===== config.mk =====
export PLATFORM = ihp-sg13g2
export DESIGN_NAME = reflet_bus_arbiter_flat
export DESIGN_NICKNAME = d
export VERILOG_FILES = /design/src/rtl/reflet_arbiter_pkg.sv /design/src/rtl/reflet_bus_arbiter_if.sv /design/src/rtl/reflet_rr_pick2.sv /design/src/rtl/reflet_bus_arbiter.sv /design/src/flat_wrapper.sv
export SDC_FILE = /design/constraint.sdc
export NUM_CORES = 1
export LEC_CHECK = 0
export BUFFER_PORTS_ARGS = -buffer_cell sg13g2_buf_2
export CORE_ASPECT_RATIO = 1.25
export CORE_MARGIN = 22
export CORE_UTILIZATION = 50
export DETAILED_ROUTE_END_ITERATION = 10
export GPL_ROUTABILITY_DRIVEN = 0
export PLACE_DENSITY = 0.78
export RECOVER_POWER = 100
export SLEW_MARGIN = 20
export SYNTH_ARGS = -nofsm -noshare
export SYNTH_HDL_FRONTEND = slang
export SYNTH_HIERARCHICAL = 1
export SYNTH_SLANG_ARGS = --single-unit
export TNS_END_PERCENT = 5

===== constraint.sdc =====
create_clock -name clk -period 2.13 [get_ports clk]
set_clock_uncertainty 0.05 [all_clocks]
set_input_delay 0.5325 -clock clk [delete_from_list [all_inputs] [get_ports clk]]
set_output_delay 0.5325 -clock clk [all_outputs]
set_load 0.05 [all_outputs]

===== src/rtl/reflet_arbiter_pkg.sv =====
// Shared encodings for the reflet two-master bus arbiter.
package reflet_arbiter_pkg;

  typedef enum logic [1:0] {
    IDLE  = 2'd0,
    ISSUE = 2'd1,
    WAIT  = 2'd2,
    DONE  = 2'd3
  } arb_state_t;

  localparam logic M0 = 1'b0;
  localparam logic M1 = 1'b1;

endpackage


===== src/rtl/reflet_bus_arbiter_if.sv =====
// Master-side handshakes and peripheral bus of the reflet arbiter.
// Lock inputs exist only when REFLET_ARBITER_LOCK_EN is defined.
interface reflet_bus_arbiter_if #(
  parameter int wordsize = 8
);
  logic                m0_req;
  logic [wordsize-1:0] m0_addr;
  logic                m0_write_en;
  logic [wordsize-1:0] m0_data_out;
  logic                m0_ack;
  logic [wordsize-1:0] m0_data_in;

  logic                m1_req;
  logic [wordsize-1:0] m1_addr;
  logic                m1_write_en;
  logic [wordsize-1:0] m1_data_out;
  logic                m1_ack;
  logic [wordsize-1:0] m1_data_in;

`ifdef REFLET_ARBITER_LOCK_EN
  logic                m0_lock;
  logic                m1_lock;
`endif

  logic [wordsize-1:0] bus_addr;
  logic                bus_write_en;
  logic [wordsize-1:0] bus_data_out;
  logic [wordsize-1:0] bus_data_in;
  logic                busy;

  // slave: the arbiter itself; master: the requesting masters plus peripherals.
  modport slave (
    input  m0_req, m0_addr, m0_write_en, m0_data_out,
    output m0_ack, m0_data_in,
    input  m1_req, m1_addr, m1_write_en, m1_data_out,
    output m1_ack, m1_data_in,
`ifdef REFLET_ARBITER_LOCK_EN
    input  m0_lock, m1_lock,
`endif
    output bus_addr, bus_write_en, bus_data_out,
    input  bus_data_in,
    output busy
  );

  modport master (
    output m0_req, m0_addr, m0_write_en, m0_data_out,
    input  m0_ack, m0_data_in,
    output m1_req, m1_addr, m1_write_en, m1_data_out,
    input  m1_ack, m1_data_in,
`ifdef REFLET_ARBITER_LOCK_EN
    output m0_lock, m1_lock,
`endif
    input  bus_addr, bus_write_en, bus_data_out,
    output bus_data_in,
    input  busy
  );

endinterface


===== src/rtl/reflet_rr_pick2.sv =====
// Two-way round-robin pick: masked requests, tie goes to the master that was not last served.
module reflet_rr_pick2 (
  input  logic req0,
  input  logic req1,
  input  logic mask0,
  input  logic mask1,
  input  logic last,
  output logic grant_valid,
  output logic grant_idx
);
  logic elig0;
  logic elig1;

  assign elig0       = req0 & ~mask0;
  assign elig1       = req1 & ~mask1;
  assign grant_valid = elig0 | elig1;
  assign grant_idx   = (elig0 & elig1) ? ~last : elig1;

endmodule


===== src/rtl/reflet_bus_arbiter.sv =====
// Two-master round-robin arbiter for the reflet system bus, one transaction at a time.
// Define REFLET_ARBITER_LOCK_EN to let a master chain up to max_lock locked transactions.
module reflet_bus_arbiter
  import reflet_arbiter_pkg::*;
#(
  parameter int wordsize     = 8,
  parameter int read_latency = 1,
  parameter int max_lock     = 4
) (
  input logic                 clk,
  input logic                 reset,
  reflet_bus_arbiter_if.slave arb
);
  localparam int              chain_w  = $clog2(max_lock + 1);
  localparam logic [chain_w-1:0] chain_max = chain_w'(max_lock);
  localparam logic [3:0]      lat_load = (read_latency > 0) ? 4'(read_latency - 1) : 4'd0;

  arb_state_t          state, state_next;
  logic                last;
  logic [1:0]          mask;
  logic                gidx;
  logic [wordsize-1:0] lat_addr;
  logic                lat_we;
  logic [wordsize-1:0] lat_wdata;
  logic [3:0]          cnt;
  logic [wordsize-1:0] din0, din1;
  logic [chain_w-1:0]  chain, chain_inc;

  logic                grant_valid, grant_idx;
  logic [wordsize-1:0] sel_addr, sel_wdata;
  logic                sel_we;
  logic                capture;
  logic                lock_g;
  logic                hold;

  logic                ack0, ack1;
  logic [wordsize-1:0] bus_addr_c, bus_dout_c;
  logic                bus_we_c;

  reflet_rr_pick2 u_pick (
    .req0        (arb.m0_req),
    .req1        (arb.m1_req),
    .mask0       (mask[0]),
    .mask1       (mask[1]),
    .last        (last),
    .grant_valid (grant_valid),
    .grant_idx   (grant_idx)
  );

`ifdef REFLET_ARBITER_LOCK_EN
  assign lock_g = (gidx == M1) ? arb.m1_lock : arb.m0_lock;
`else
  assign lock_g = 1'b0;
`endif

  assign sel_addr  = (grant_idx == M1) ? arb.m1_addr     : arb.m0_addr;
  assign sel_we    = (grant_idx == M1) ? arb.m1_write_en : arb.m0_write_en;
  assign sel_wdata = (grant_idx == M1) ? arb.m1_data_out : arb.m0_data_out;

  // Saturating so a master that keeps locking while alone cannot wrap the count.
  assign chain_inc = (chain < chain_max) ? chain + chain_w'(1) : chain;
  assign hold      = lock_g && (chain_inc < chain_max);

  assign capture = (state == ISSUE && !lat_we && read_latency == 0) ||
                   (state == WAIT && cnt == 4'd0);

  always_comb begin
    // NOTE: every signal gets a default first so no path through the case infers a latch.
    state_next = state;
    ack0       = 1'b0;
    ack1       = 1'b0;
    bus_addr_c = '0;
    bus_dout_c = '0;
    bus_we_c   = 1'b0;
    case (state)
      IDLE: if (grant_valid) state_next = ISSUE;
      ISSUE: begin
        bus_addr_c = lat_addr;
        bus_dout_c = lat_wdata;
        bus_we_c   = lat_we;
        state_next = (lat_we || read_latency == 0) ? DONE : WAIT;
      end
      WAIT: begin
        bus_addr_c = lat_addr;
        bus_dout_c = lat_wdata;
        if (cnt == 4'd0) state_next = DONE;
      end
      DONE: begin
        ack0       = (gidx == M0);
        ack1       = (gidx == M1);
        state_next = IDLE;
      end
      default: state_next = IDLE;
    endcase
  end

  always_ff @(posedge clk) begin
    if (reset) begin
      // NOTE: sequential state uses non-blocking assignments so every register samples pre-edge values.
      state     <= IDLE;
      last      <= M1;
      mask      <= '0;
      gidx      <= M0;
      lat_addr  <= '0;
      lat_we    <= 1'b0;
      lat_wdata <= '0;
      cnt       <= '0;
      din0      <= '0;
      din1      <= '0;
      chain     <= '0;
    end else begin
      state <= state_next;
      case (state)
        IDLE: begin
          mask <= '0;
          if (grant_valid) begin
            gidx      <= grant_idx;
            last      <= grant_idx;
            lat_addr  <= sel_addr;
            lat_we    <= sel_we;
            lat_wdata <= sel_wdata;
            if (grant_idx != gidx) chain <= '0;
          end
        end
        ISSUE: if (!lat_we) cnt <= lat_load;
        WAIT:  if (cnt != 4'd0) cnt <= cnt - 4'd1;
        DONE: begin
          // A held lock keeps the master unmasked and makes the other one "last" so it wins a tie.
          if (hold) begin
            mask <= '0;
            last <= ~gidx;
          end else begin
            mask <= (gidx == M1) ? 2'b10 : 2'b01;
          end
          chain <= lock_g ? chain_inc : '0;
        end
        default: ;
      endcase
      if (capture && gidx == M0) din0 <= arb.bus_data_in;
      if (capture && gidx == M1) din1 <= arb.bus_data_in;
    end
  end

  assign arb.m0_ack       = ack0;
  assign arb.m1_ack       = ack1;
  assign arb.m0_data_in   = din0;
  assign arb.m1_data_in   = din1;
  assign arb.bus_addr     = bus_addr_c;
  assign arb.bus_write_en = bus_we_c;
  assign arb.bus_data_out = bus_dout_c;
  assign arb.busy         = (state != IDLE);

endmodule


===== src/flat_wrapper.sv =====
// flat-port wrapper written by rule: the top's interface ports become plain ports
module reflet_bus_arbiter_flat import reflet_arbiter_pkg::*;
#(
  parameter int wordsize     = 8,
  parameter int read_latency = 1,
  parameter int max_lock     = 4
)
  (clk, reset, arb_m0_req, arb_m0_addr, arb_m0_write_en, arb_m0_data_out, arb_m0_ack, arb_m0_data_in, arb_m1_req, arb_m1_addr, arb_m1_write_en, arb_m1_data_out, arb_m1_ack, arb_m1_data_in, arb_bus_addr, arb_bus_write_en, arb_bus_data_out, arb_bus_data_in, arb_busy);
  reflet_bus_arbiter_if #(.wordsize(wordsize)) arb_i ();
  input logic clk;
  input logic reset;
  input wire logic [$bits(arb_i.m0_req)-1:0] arb_m0_req;
  input wire logic [$bits(arb_i.m0_addr)-1:0] arb_m0_addr;
  input wire logic [$bits(arb_i.m0_write_en)-1:0] arb_m0_write_en;
  input wire logic [$bits(arb_i.m0_data_out)-1:0] arb_m0_data_out;
  output wire logic [$bits(arb_i.m0_ack)-1:0] arb_m0_ack;
  output wire logic [$bits(arb_i.m0_data_in)-1:0] arb_m0_data_in;
  input wire logic [$bits(arb_i.m1_req)-1:0] arb_m1_req;
  input wire logic [$bits(arb_i.m1_addr)-1:0] arb_m1_addr;
  input wire logic [$bits(arb_i.m1_write_en)-1:0] arb_m1_write_en;
  input wire logic [$bits(arb_i.m1_data_out)-1:0] arb_m1_data_out;
  output wire logic [$bits(arb_i.m1_ack)-1:0] arb_m1_ack;
  output wire logic [$bits(arb_i.m1_data_in)-1:0] arb_m1_data_in;
  output wire logic [$bits(arb_i.bus_addr)-1:0] arb_bus_addr;
  output wire logic [$bits(arb_i.bus_write_en)-1:0] arb_bus_write_en;
  output wire logic [$bits(arb_i.bus_data_out)-1:0] arb_bus_data_out;
  input wire logic [$bits(arb_i.bus_data_in)-1:0] arb_bus_data_in;
  output wire logic [$bits(arb_i.busy)-1:0] arb_busy;
  assign arb_i.m0_req = arb_m0_req;
  assign arb_i.m0_addr = arb_m0_addr;
  assign arb_i.m0_write_en = arb_m0_write_en;
  assign arb_i.m0_data_out = arb_m0_data_out;
  assign arb_m0_ack = arb_i.m0_ack;
  assign arb_m0_data_in = arb_i.m0_data_in;
  assign arb_i.m1_req = arb_m1_req;
  assign arb_i.m1_addr = arb_m1_addr;
  assign arb_i.m1_write_en = arb_m1_write_en;
  assign arb_i.m1_data_out = arb_m1_data_out;
  assign arb_m1_ack = arb_i.m1_ack;
  assign arb_m1_data_in = arb_i.m1_data_in;
  assign arb_bus_addr = arb_i.bus_addr;
  assign arb_bus_write_en = arb_i.bus_write_en;
  assign arb_bus_data_out = arb_i.bus_data_out;
  assign arb_i.bus_data_in = arb_bus_data_in;
  assign arb_busy = arb_i.busy;
  reflet_bus_arbiter #(.wordsize(wordsize), .read_latency(read_latency), .max_lock(max_lock)) u_core (.clk(clk), .reset(reset), .arb(arb_i));
endmodule

==> flow_metrics.env, run 1 <==
export IMPL_crit_family="buffers and inverters"
export IMPL_p_comb_share_pct=20.7
export IMPL_synth_seq_area_share_pct=49.20
export IMPL_dp_hpwl_mm=7.262
export IMPL_cp_end_kind="output pin"
export IMPL_grt_max_degree=9
export IMPL_crit_top_cell="buf_1"
export IMPL_diodes=0
export IMPL_maxSlewHeadroom_pct=77.76
export IMPL_dieArea_um2=18690
export IMPL_via_per_inst=5.137
export IMPL_via_count=1983
export IMPL_min_delay_path_class="reg -> reg"
export IMPL_synth_area_leader_cell="dfrbpq_1"
export IMPL_h_tree_depth=3
export IMPL_postSynthAreaPerCell_um2=17.55
export IMPL_status="finished clean"
export IMPL_grt_pass1_vias=2049
export IMPL_arrival_ps=1260
export IMPL_leakage_nw=209.0
export IMPL_hold_ws_ps=244.3
export IMPL_p_per_area_nw_per_um2=360.2
export IMPL_cp_cell_sequence="xor2_1 -> buf_1 -> and2_1 -> buf_1"
export IMPL_ir_drop_mv=2.161
export IMPL_num_fill_cells=473
export IMPL_rows=27
export IMPL_cts_hold_fix_buffers=0
export IMPL_worst_setup_path_start_kind="flop"
export IMPL_ys_flop_type="dfrbpq_1"
export IMPL_netlist_cell_type_count=29
export IMPL_coreArea_um2=8426
export IMPL_path_class="reg -> out"
export IMPL_synth_top_area_share_pct=49.20
export IMPL_slowest_delay_ps=300
export IMPL_antenna_left=0
export IMPL_io_buffers=81
export IMPL_drt_wirelength_per_cell_um=22.71
export IMPL_cp_num_buf_inv=2
export IMPL_post_route_drc_count=0
export IMPL_totalWireLength_mm=8.767
export IMPL_syn2layout_area_growth_pct=26.06
export IMPL_ys_seq_elements=43
export IMPL_track_usage_pct=6.469
export IMPL_rsz0062_at_grt="false"
export IMPL_worst_path_max_delay_cell="xor2_1"
export IMPL_tap_cells=0
export IMPL_final_core_util_pct=64.06
export IMPL_metal4_length_um=102
export IMPL_final_common_cell="buf_1"
export IMPL_boundaryPins=82
export IMPL_fanout_violations=0
export IMPL_final_cell_mix="buf_1, buf_2, dfrbpq_1, tiehi, nor3_1"
export IMPL_antenna_found_initial=0
export IMPL_clock_sinks=43
export IMPL_finalSetupViolCount=0
export IMPL_fin_crit_sh_pct=86.70
export IMPL_post_place_ws_ps=424.6
export IMPL_clk_latency_ps=220
export IMPL_wl_metal2_mm=5.011
export IMPL_setup_slack_ps=283.3
export IMPL_synth_area_leaders="dfrbpq_1, mux2_1, nor3_1"
export IMPL_cts_setup_buffers=0
export IMPL_critPathMaxFanout=8
export IMPL_cts_root_buf="buf_4"
export IMPL_crit_required_ps=1550
export IMPL_power_switching_mw=0.4484
export IMPL_grt_pass1_wl_mm=13.20
export IMPL_ctsResizeCount=0
export IMPL_p_clk_share_pct=17.4
export IMPL_finalMaxSlewViolations=0
export IMPL_tightest_slew_ps=557.6
export IMPL_grt_ovfl_total=0
export IMPL_fmax_mhz=541.5
export IMPL_finalHoldViolCount=0
export IMPL_ys_warn_count=5
export IMPL_synthCells=244
export IMPL_drt_iter0_markers=131
export IMPL_cts_tree="done"
export IMPL_cap_violations=0
export IMPL_path_clk_slew_ps=40
export IMPL_start_util_pct=50.82
export IMPL_pwr_share_seq_pct=61.9
export IMPL_drive_gt1_share_pct=14.25
export IMPL_drt_pass1_iter_count=4
export IMPL_rrSetupSlack_ps=630
export IMPL_die_h_um=147.5
export IMPL_min_period_ps=1847
export IMPL_cts_max_path_buffers=2
export IMPL_cts_buffers=9
export IMPL_internal_power_mw=1.496
export IMPL_die_x_um=126.8
export IMPL_p_sw_share_pct=23.06
export IMPL_syn_area_um2=4282
export IMPL_fin_setup_tns_ps=0
export IMPL_wl_metal3_mm=3.637
export IMPL_nets=429
synth_stat cells, types with 2 or more instances:
master    number
nand2_1        2
dfrbpq_1      43
buf_8          2
buf_1         17
or2_1          4
and2_1        18
mux2_1        34
o21ai_1        8
nand2b_1       3
a22oi_1        2
nor2b_1       27
nand3b_1       2
inv_1          7
nor2_1         3
nor3_1        37
or4_1          4
a21oi_1       19
final timing paths:
check / start / end / depth (start not counted)
worst max-delay path: u_core/state[0]$_SDFFE_PP0P_ / arb_bus_data_out[0] / 4
worst min-delay path: u_core/lat_addr[1]$_SDFFE_PP0P_ / u_core/lat_addr[1]$_SDFFE_PP0P_ / 2
worst max register to register: u_core/mask[1]$_SDFFE_PP0P_ / u_core/lat_wdata[7]$_SDFFE_PP0P_ / 6
worst min register to register: u_core/lat_addr[1]$_SDFFE_PP0P_ / u_core/lat_addr[1]$_SDFFE_PP0P_ / 2
power by group through the flow:
stage / clock, mW / sequential [mW] / combinational, mW
2_1_floorplan: 0 / 1.23 / 0.285
3_3_place_gp: 0 / 1.22 / 0.409
3_5_place_dp: 0 / 1.22 / 0.417
4_1_cts: 0.352 / 1.20 / 0.418
5_1_grt: 0.382 / 1.21 / 0.437
6_report: 0.338 / 1.20 / 0.402
metal layers:
metal / part of all wire [%] / vias up / global-route usage [%]
Metal4: 1.2 / 5 / 0
Metal2: 57 / 834 / 17.62
Metal5: 0.18 / - / 0
Metal1: - / 1111 / -
Metal3: 41 / 33 / 9.280
stage by stage:
step	cells	cell area, um2	power, mW
final	386	5398	1.944
after global routing	386	5398	2.027
after CTS	386	5476	1.975
after detailed placement	372	5318	1.636
after global placement	372	5318	1.626
after floorplan	286	4587	1.517
final cells by class:
class | instances | area, um2 | share of cell area [%]
Inverter | 7 | 38.10 | 0.7059
Tie cell | 43 | 312.1 | 5.782
Clock buffer | 9 | 130.6 | 2.420
Clock inverter | 5 | 27.22 | 0.5042
Multi-Input combinational cell | 173 | 1936 | 35.87
Timing Repair Buffer | 106 | 847.3 | 15.70
Sequential cell | 43 | 2107 | 39.03
cells by family (layout without fill, tap and decap cells):
kind of cell	after synthesis	after routing	synth area share [%]
AOI/OAI and AO/OA	31	31	6.863
xor gates and xnor gates	1	1	0.3390
buffers and inverters	27	127	5.212
DFF	43	43	49.20
muxes	34	34	14.41
other	1	43	0.1695
and+or+nand+nor	107	107	23.81
flip-flops by register name, summed over array words and instances, names as in the netlist:
register	count
u_core/arb.m0_data_in	8
u_core/arb.m1_data_in	8
u_core/cnt	4
u_core/gidx	1
u_core/last	1
u_core/lat_addr	8
u_core/lat_wdata	8
u_core/lat_we	1
u_core/mask	2
u_core/state	2
tightest hold or removal path, cell delays in order, from the launching register on:
cell      delay [ps]
dfrbpq_1         180
a21oi_1           40
nor3_1            40
Power figures use the tool's default switching activity.
==> inputs of run 2 (changes only) <==
REMOVE_ABC_BUFFERS = 1   (was default)
clock period = 2.3 ns   (was 2.13 ns; I/O delays follow)
==> flow_metrics.env, run 2 (synthesis gave the netlist of run 1 again) <==
export IMPL_track_usage_pct=6.617
export IMPL_cts_tree="done"
export IMPL_p_sw_share_pct=23.21
export IMPL_tap_cells=0
export IMPL_io_buffers=81
export IMPL_internal_power_mw=1.384
export IMPL_arrival_ps=1380
export IMPL_finalMaxSlewViolations=0
export IMPL_h_tree_depth=3
export IMPL_fanout_violations=0
export IMPL_status="finished clean"
export IMPL_grt_max_degree=9
export IMPL_cp_cell_sequence="xor2_1 -> buf_1 -> buf_1 -> and2_1 -> buf_1"
export IMPL_grt_ovfl_total=0
export IMPL_syn2layout_area_growth_pct=25.51
export IMPL_rows=27
export IMPL_cts_buffers=9
export IMPL_via_per_inst=5.138
export IMPL_cts_max_path_buffers=2
export IMPL_cap_violations=0
export IMPL_nets=427
export IMPL_final_common_cell="buf_1"
export IMPL_drive_gt1_share_pct=14.32
export IMPL_boundaryPins=82
export IMPL_ctsResizeCount=0
export IMPL_holdPathStages=2
export IMPL_die_h_um=147.5
export IMPL_fin_cells=384
export IMPL_min_delay_path_class="reg -> reg"
export IMPL_antenna_found_initial=0
export IMPL_power_switching_mw=0.4184
export IMPL_fin_setup_tns_ps=0
export IMPL_totalWireLength_mm=8.862
export IMPL_pwr_share_seq_pct=61.9
export IMPL_maxSlewHeadroom_pct=61.46
export IMPL_leakage_nw=212.0
export IMPL_finalSetupViolCount=0
export IMPL_fmax_mhz=497.7
export IMPL_die_x_um=126.8
export IMPL_cts_hold_fix_buffers=0
export IMPL_cts_root_buf="buf_4"
export IMPL_cp_end_kind="output pin"
export IMPL_finalHoldViolCount=0
export IMPL_post_route_drc_count=0
export IMPL_start_util_pct=50.82
export IMPL_coreArea_um2=8426
export IMPL_min_period_ps=2009
export IMPL_slowest_delay_ps=280
export IMPL_crit_top_cell="buf_1"
export IMPL_cts_setup_buffers=0
export IMPL_diodes=0
export IMPL_drt_wirelength_per_cell_um=23.08
export IMPL_path_clk_slew_ps=40
export IMPL_grt_pass1_wl_mm=13.37
export IMPL_worst_setup_path_start_kind="flop"
export IMPL_final_cell_mix="buf_1, buf_2, dfrbpq_1, tiehi, nor3_1"
export IMPL_via_count=1973
export IMPL_p_per_area_nw_per_um2=335.5
export IMPL_reg2regPathDepth=4
export IMPL_critPathMaxFanout=8
export IMPL_clk_latency_ps=230
export IMPL_drt_pass1_iter_count=4
export IMPL_ir_drop_mv=1.854
export IMPL_antenna_left=0
export IMPL_path_class="reg -> out"
export IMPL_worst_path_max_delay_cell="xor2_1"
export IMPL_tightest_slew_ps=966.4
export IMPL_crit_required_ps=1670
export IMPL_dp_hpwl_mm=7.442
export IMPL_clock_sinks=43
export IMPL_rsz0062_at_grt="false"
export IMPL_fin_crit_sh_pct=87.35
export IMPL_drt_iter0_markers=106
export IMPL_dieArea_um2=18690
export IMPL_dp_cells=370
export IMPL_p_comb_share_pct=20.6
export IMPL_p_clk_share_pct=17.5
export IMPL_grt_pass1_vias=2026
run 2: changes by cell type in the layout (fill, tap and decap cells not counted):
cell	previous run	this run
nor2_2	0	1
nor2b_2	1	0
buf_1	63	60
nor4_2	1	0
nor4_1	1	2
nor2b_1	27	28
nor2_1	4	3
buf_2	43	44
run 2: layout make-up:
class	instances	area, um2
clock buffers	9	130.6
clock inverters	5	27.22
fillers	465	3052
inverters	7	38.10
multi-input cells	173	1925
flip-flops and latches	43	2107
tie cells	43	312.1
repair buffers	104	834.6
run 2: critical path, delay by kind of cell, from the launching register on:
kind	cells	cell delay, ps
DFF	1	190
and+or+nand+nor	1	130
xor gates and xnor gates	1	280
buffers and inverters	3	560
run 2: path summary, 6_finish.rpt:
kind	start	end	slack [ps]
setup / recovery	u_core/state[0]$_SDFFE_PP0P_	arb_bus_addr[5]	290
hold / removal	u_core/lat_wdata[2]$_SDFFE_PP0P_	u_core/lat_wdata[2]$_SDFFE_PP0P_	240
hold reg to reg	u_core/lat_wdata[2]$_SDFFE_PP0P_	u_core/lat_wdata[2]$_SDFFE_PP0P_	240
setup reg to reg	u_core/state[1]$_SDFFE_PP0P_	u_core/arb.m0_data_in[1]$_SDFFE_PP0P_	530
run 2: power groups by stage:
stage | clock (mW) | combinational, mW | sequential (mW)
3_5_place_dp | 0 | 0.385 | 1.13
2_1_floorplan | 0 | 0.233 | 1.15
3_3_place_gp | 0 | 0.378 | 1.13
5_1_grt | 0.354 | 0.406 | 1.12
4_1_cts | 0.326 | 0.386 | 1.12
6_report | 0.315 | 0.372 | 1.12
run 2: metrics by stage:
| step | hold slack (ps) | util [%] | cell area (um2) | setup WS (ps) | power, mW |
|---|---|---|---|---|---|
| global route | 257.0 | 63.78 | 5374 | 155.7 | 1.879 |
| detailed placement | 233.5 | 62.96 | 5305 | 437.1 | 1.515 |
| floorplan | 217.8 | - | 4402 | 394.7 | 1.379 |
| finish | 244.7 | 63.78 | 5374 | 290.9 | 1.803 |
| global placement | 229.6 | 62.96 | 5305 | 529.4 | 1.505 |
| CTS | 246.1 | 64.84 | 5463 | 362.0 | 1.828 |
run 2: per-layer routing:
layer   global-route usage [%]  wire [um]
Metal2                   17.12       4703
Metal3                   10.18       4013
Metal4                       0        145
Metal5                       0          0
==> inputs of run 3 (changes only) <==
CORE_UTILIZATION = 56   (was 50)
PLACE_DENSITY = 0.86   (was 0.78)
==> flow_metrics.env, run 3 (synthesis gave the netlist of run 1 again) <==
export IMPL_finish_instance_area_um2=5372
export IMPL_boundaryPins=82
export IMPL_totalWireLength_mm=8.707
export IMPL_setup_slack_ps=422.3
export IMPL_wl_metal2_mm=4.572
export IMPL_hold_ws_ps=242.5
export IMPL_grt_max_degree=9
export IMPL_status="finished clean"
export IMPL_dieArea_um2=17330
export IMPL_metal4_length_um=160
export IMPL_track_usage_pct=7.067
export IMPL_fin_setup_tns_ps=0
export IMPL_finalSetupViolCount=0
export IMPL_internal_power_mw=1.385
export IMPL_cts_buffers=9
export IMPL_final_cell_mix="buf_1, buf_2, dfrbpq_1, tiehi, nor3_1"
export IMPL_arrival_ps=1250
export IMPL_via_count=1998
export IMPL_die_x_um=122.2
export IMPL_post_route_drc_count=0
export IMPL_nets=427
export IMPL_drt_pass1_iter_count=7
export IMPL_cts_hold_fix_buffers=0
export IMPL_ctsResizeCount=0
export IMPL_grt_ovfl_total=0
export IMPL_r2r_start="u_core/state[1]$_SDFFE_PP0P_"
export IMPL_p_comb_share_pct=20.5
export IMPL_fin_cells=384
export IMPL_leakage_nw=146.7
export IMPL_tightest_slew_ps=1039
export IMPL_finalHoldViolCount=0
export IMPL_dp_cells=370
export IMPL_fin_crit_sh_pct=81.64
export IMPL_final_common_cell="buf_1"
export IMPL_clock_sinks=43
export IMPL_antenna_left=0
export IMPL_coreArea_um2=7348
export IMPL_die_h_um=141.8
export IMPL_path_clk_slew_ps=40
export IMPL_cts_setup_buffers=0
export IMPL_clk_latency_ps=230
export IMPL_drt_iter0_markers=128
export IMPL_drive_gt1_share_pct=14.32
export IMPL_fanout_violations=0
export IMPL_cts_max_path_buffers=2
export IMPL_wl_metal3_mm=3.974
export IMPL_diodes=0
export IMPL_crit_required_ps=1670
export IMPL_fmax_mhz=532.6
export IMPL_finalMaxSlewViolations=0
export IMPL_maxSlewHeadroom_pct=58.56
export IMPL_dr_max_layer_used="Metal4"
export IMPL_p_per_area_nw_per_um2=335.5
export IMPL_grt_pass1_wl_mm=13.32
export IMPL_cts_tree="done"
export IMPL_power_switching_mw=0.4177
export IMPL_min_delay_path_class="reg -> reg"
export IMPL_critPathMaxFanout=8
export IMPL_cts_root_buf="buf_4"
export IMPL_start_util_pct=58.27
export IMPL_post_place_ws_ps=550.2
export IMPL_drt_wirelength_per_cell_um=22.67
export IMPL_tap_cells=0
export IMPL_reg2regPathDepth=4
export IMPL_worst_setup_path_start_kind="flop"
export IMPL_critPathLaunch="u_core/state[0]$_SDFFE_PP0P_"
export IMPL_grt_pass1_vias=2107
export IMPL_via_per_inst=5.203
export IMPL_p_clk_share_pct=17.6
export IMPL_rsz0062_at_grt="false"
export IMPL_syn2layout_area_growth_pct=25.47
export IMPL_cp_end_kind="output pin"
export IMPL_min_period_ps=1878
export IMPL_antenna_found_initial=0
export IMPL_rows=25
export IMPL_h_tree_depth=3
export IMPL_crit_path_end="arb_bus_data_out[6]"
export IMPL_final_core_util_pct=73.11
export IMPL_dpl_cell_area_um2=5305
export IMPL_pwr_share_seq_pct=61.9
export IMPL_p_sw_share_pct=23.17
export IMPL_path_class="reg -> out"
export IMPL_num_fill_cells=373
export IMPL_dp_hpwl_mm=7.250
export IMPL_cap_violations=0
export IMPL_fin_total_pwr_mw=1.803
export IMPL_io_buffers=81
export IMPL_rrSetupSlack_ps=470
export IMPL_rr_endpoint="u_core/arb.m0_data_in[6]$_SDFFE_PP0P_"
export IMPL_ir_drop_mv=2.941
## run 3: changes by cell type in the layout (fill, tap and decap cells not counted)
cell,previous run,this run
nor2_2,1,0
nor2_1,3,4
buf_2,44,45
buf_1,60,59
## run 3: layout make-up
cell class	instances	area [um2]	area share, %
clock inverter	5	27.22	0.5066
sequential	43	2107	39.21
multi-input combinational	173	1921	35.77
clock buffer	9	130.6	2.432
timing repair buffer	104	836.4	15.57
tie	43	312.1	5.809
inverter	7	38.10	0.7092
## run 3: critical path, stage by stage (launching register included)
cell	delay [ps]
dfrbpq_1	190
xor2_1	260
buf_1	220
and2_1	130
buf_1	210
## run 3: metal layers
| metal | track usage [%] | vias up |
|---|---|---|
| Metal5 | 0 | - |
| Metal4 | 0.05513 | 0 |
| Metal3 | 11.26 | 36 |
| Metal2 | 17.67 | 859 |
| Metal1 | - | 1103 |
## run 3: worst min path at each step
stage / from / end / slack (ps) / cells after the start
after detailed placement: u_core/lat_wdata[2]$_SDFFE_PP0P_ / u_core/lat_wdata[2]$_SDFFE_PP0P_ / 230 / 2
final: u_core/lat_wdata[5]$_SDFFE_PP0P_ / u_core/lat_wdata[5]$_SDFFE_PP0P_ / 240 / 2
after CTS: u_core/lat_wdata[6]$_SDFFE_PP0P_ / u_core/lat_wdata[6]$_SDFFE_PP0P_ / 250 / 2
after global placement: u_core/lat_addr[6]$_SDFFE_PP0P_ / u_core/lat_addr[6]$_SDFFE_PP0P_ / 230 / 2
after global routing: u_core/lat_addr[2]$_SDFFE_PP0P_ / u_core/lat_addr[2]$_SDFFE_PP0P_ / 260 / 2
after floorplan: u_core/lat_addr[0]$_SDFFE_PP0P_ / u_core/lat_addr[0]$_SDFFE_PP0P_ / 220 / 2
## run 3: power groups by stage
stage,logic (mW),registers (mW),clock network (mW)
floorplan,0.233,1.15,0
global placement,0.375,1.13,0
detailed placement,0.383,1.13,0
CTS,0.384,1.12,0.322
global route,0.404,1.12,0.349
finish,0.370,1.12,0.318
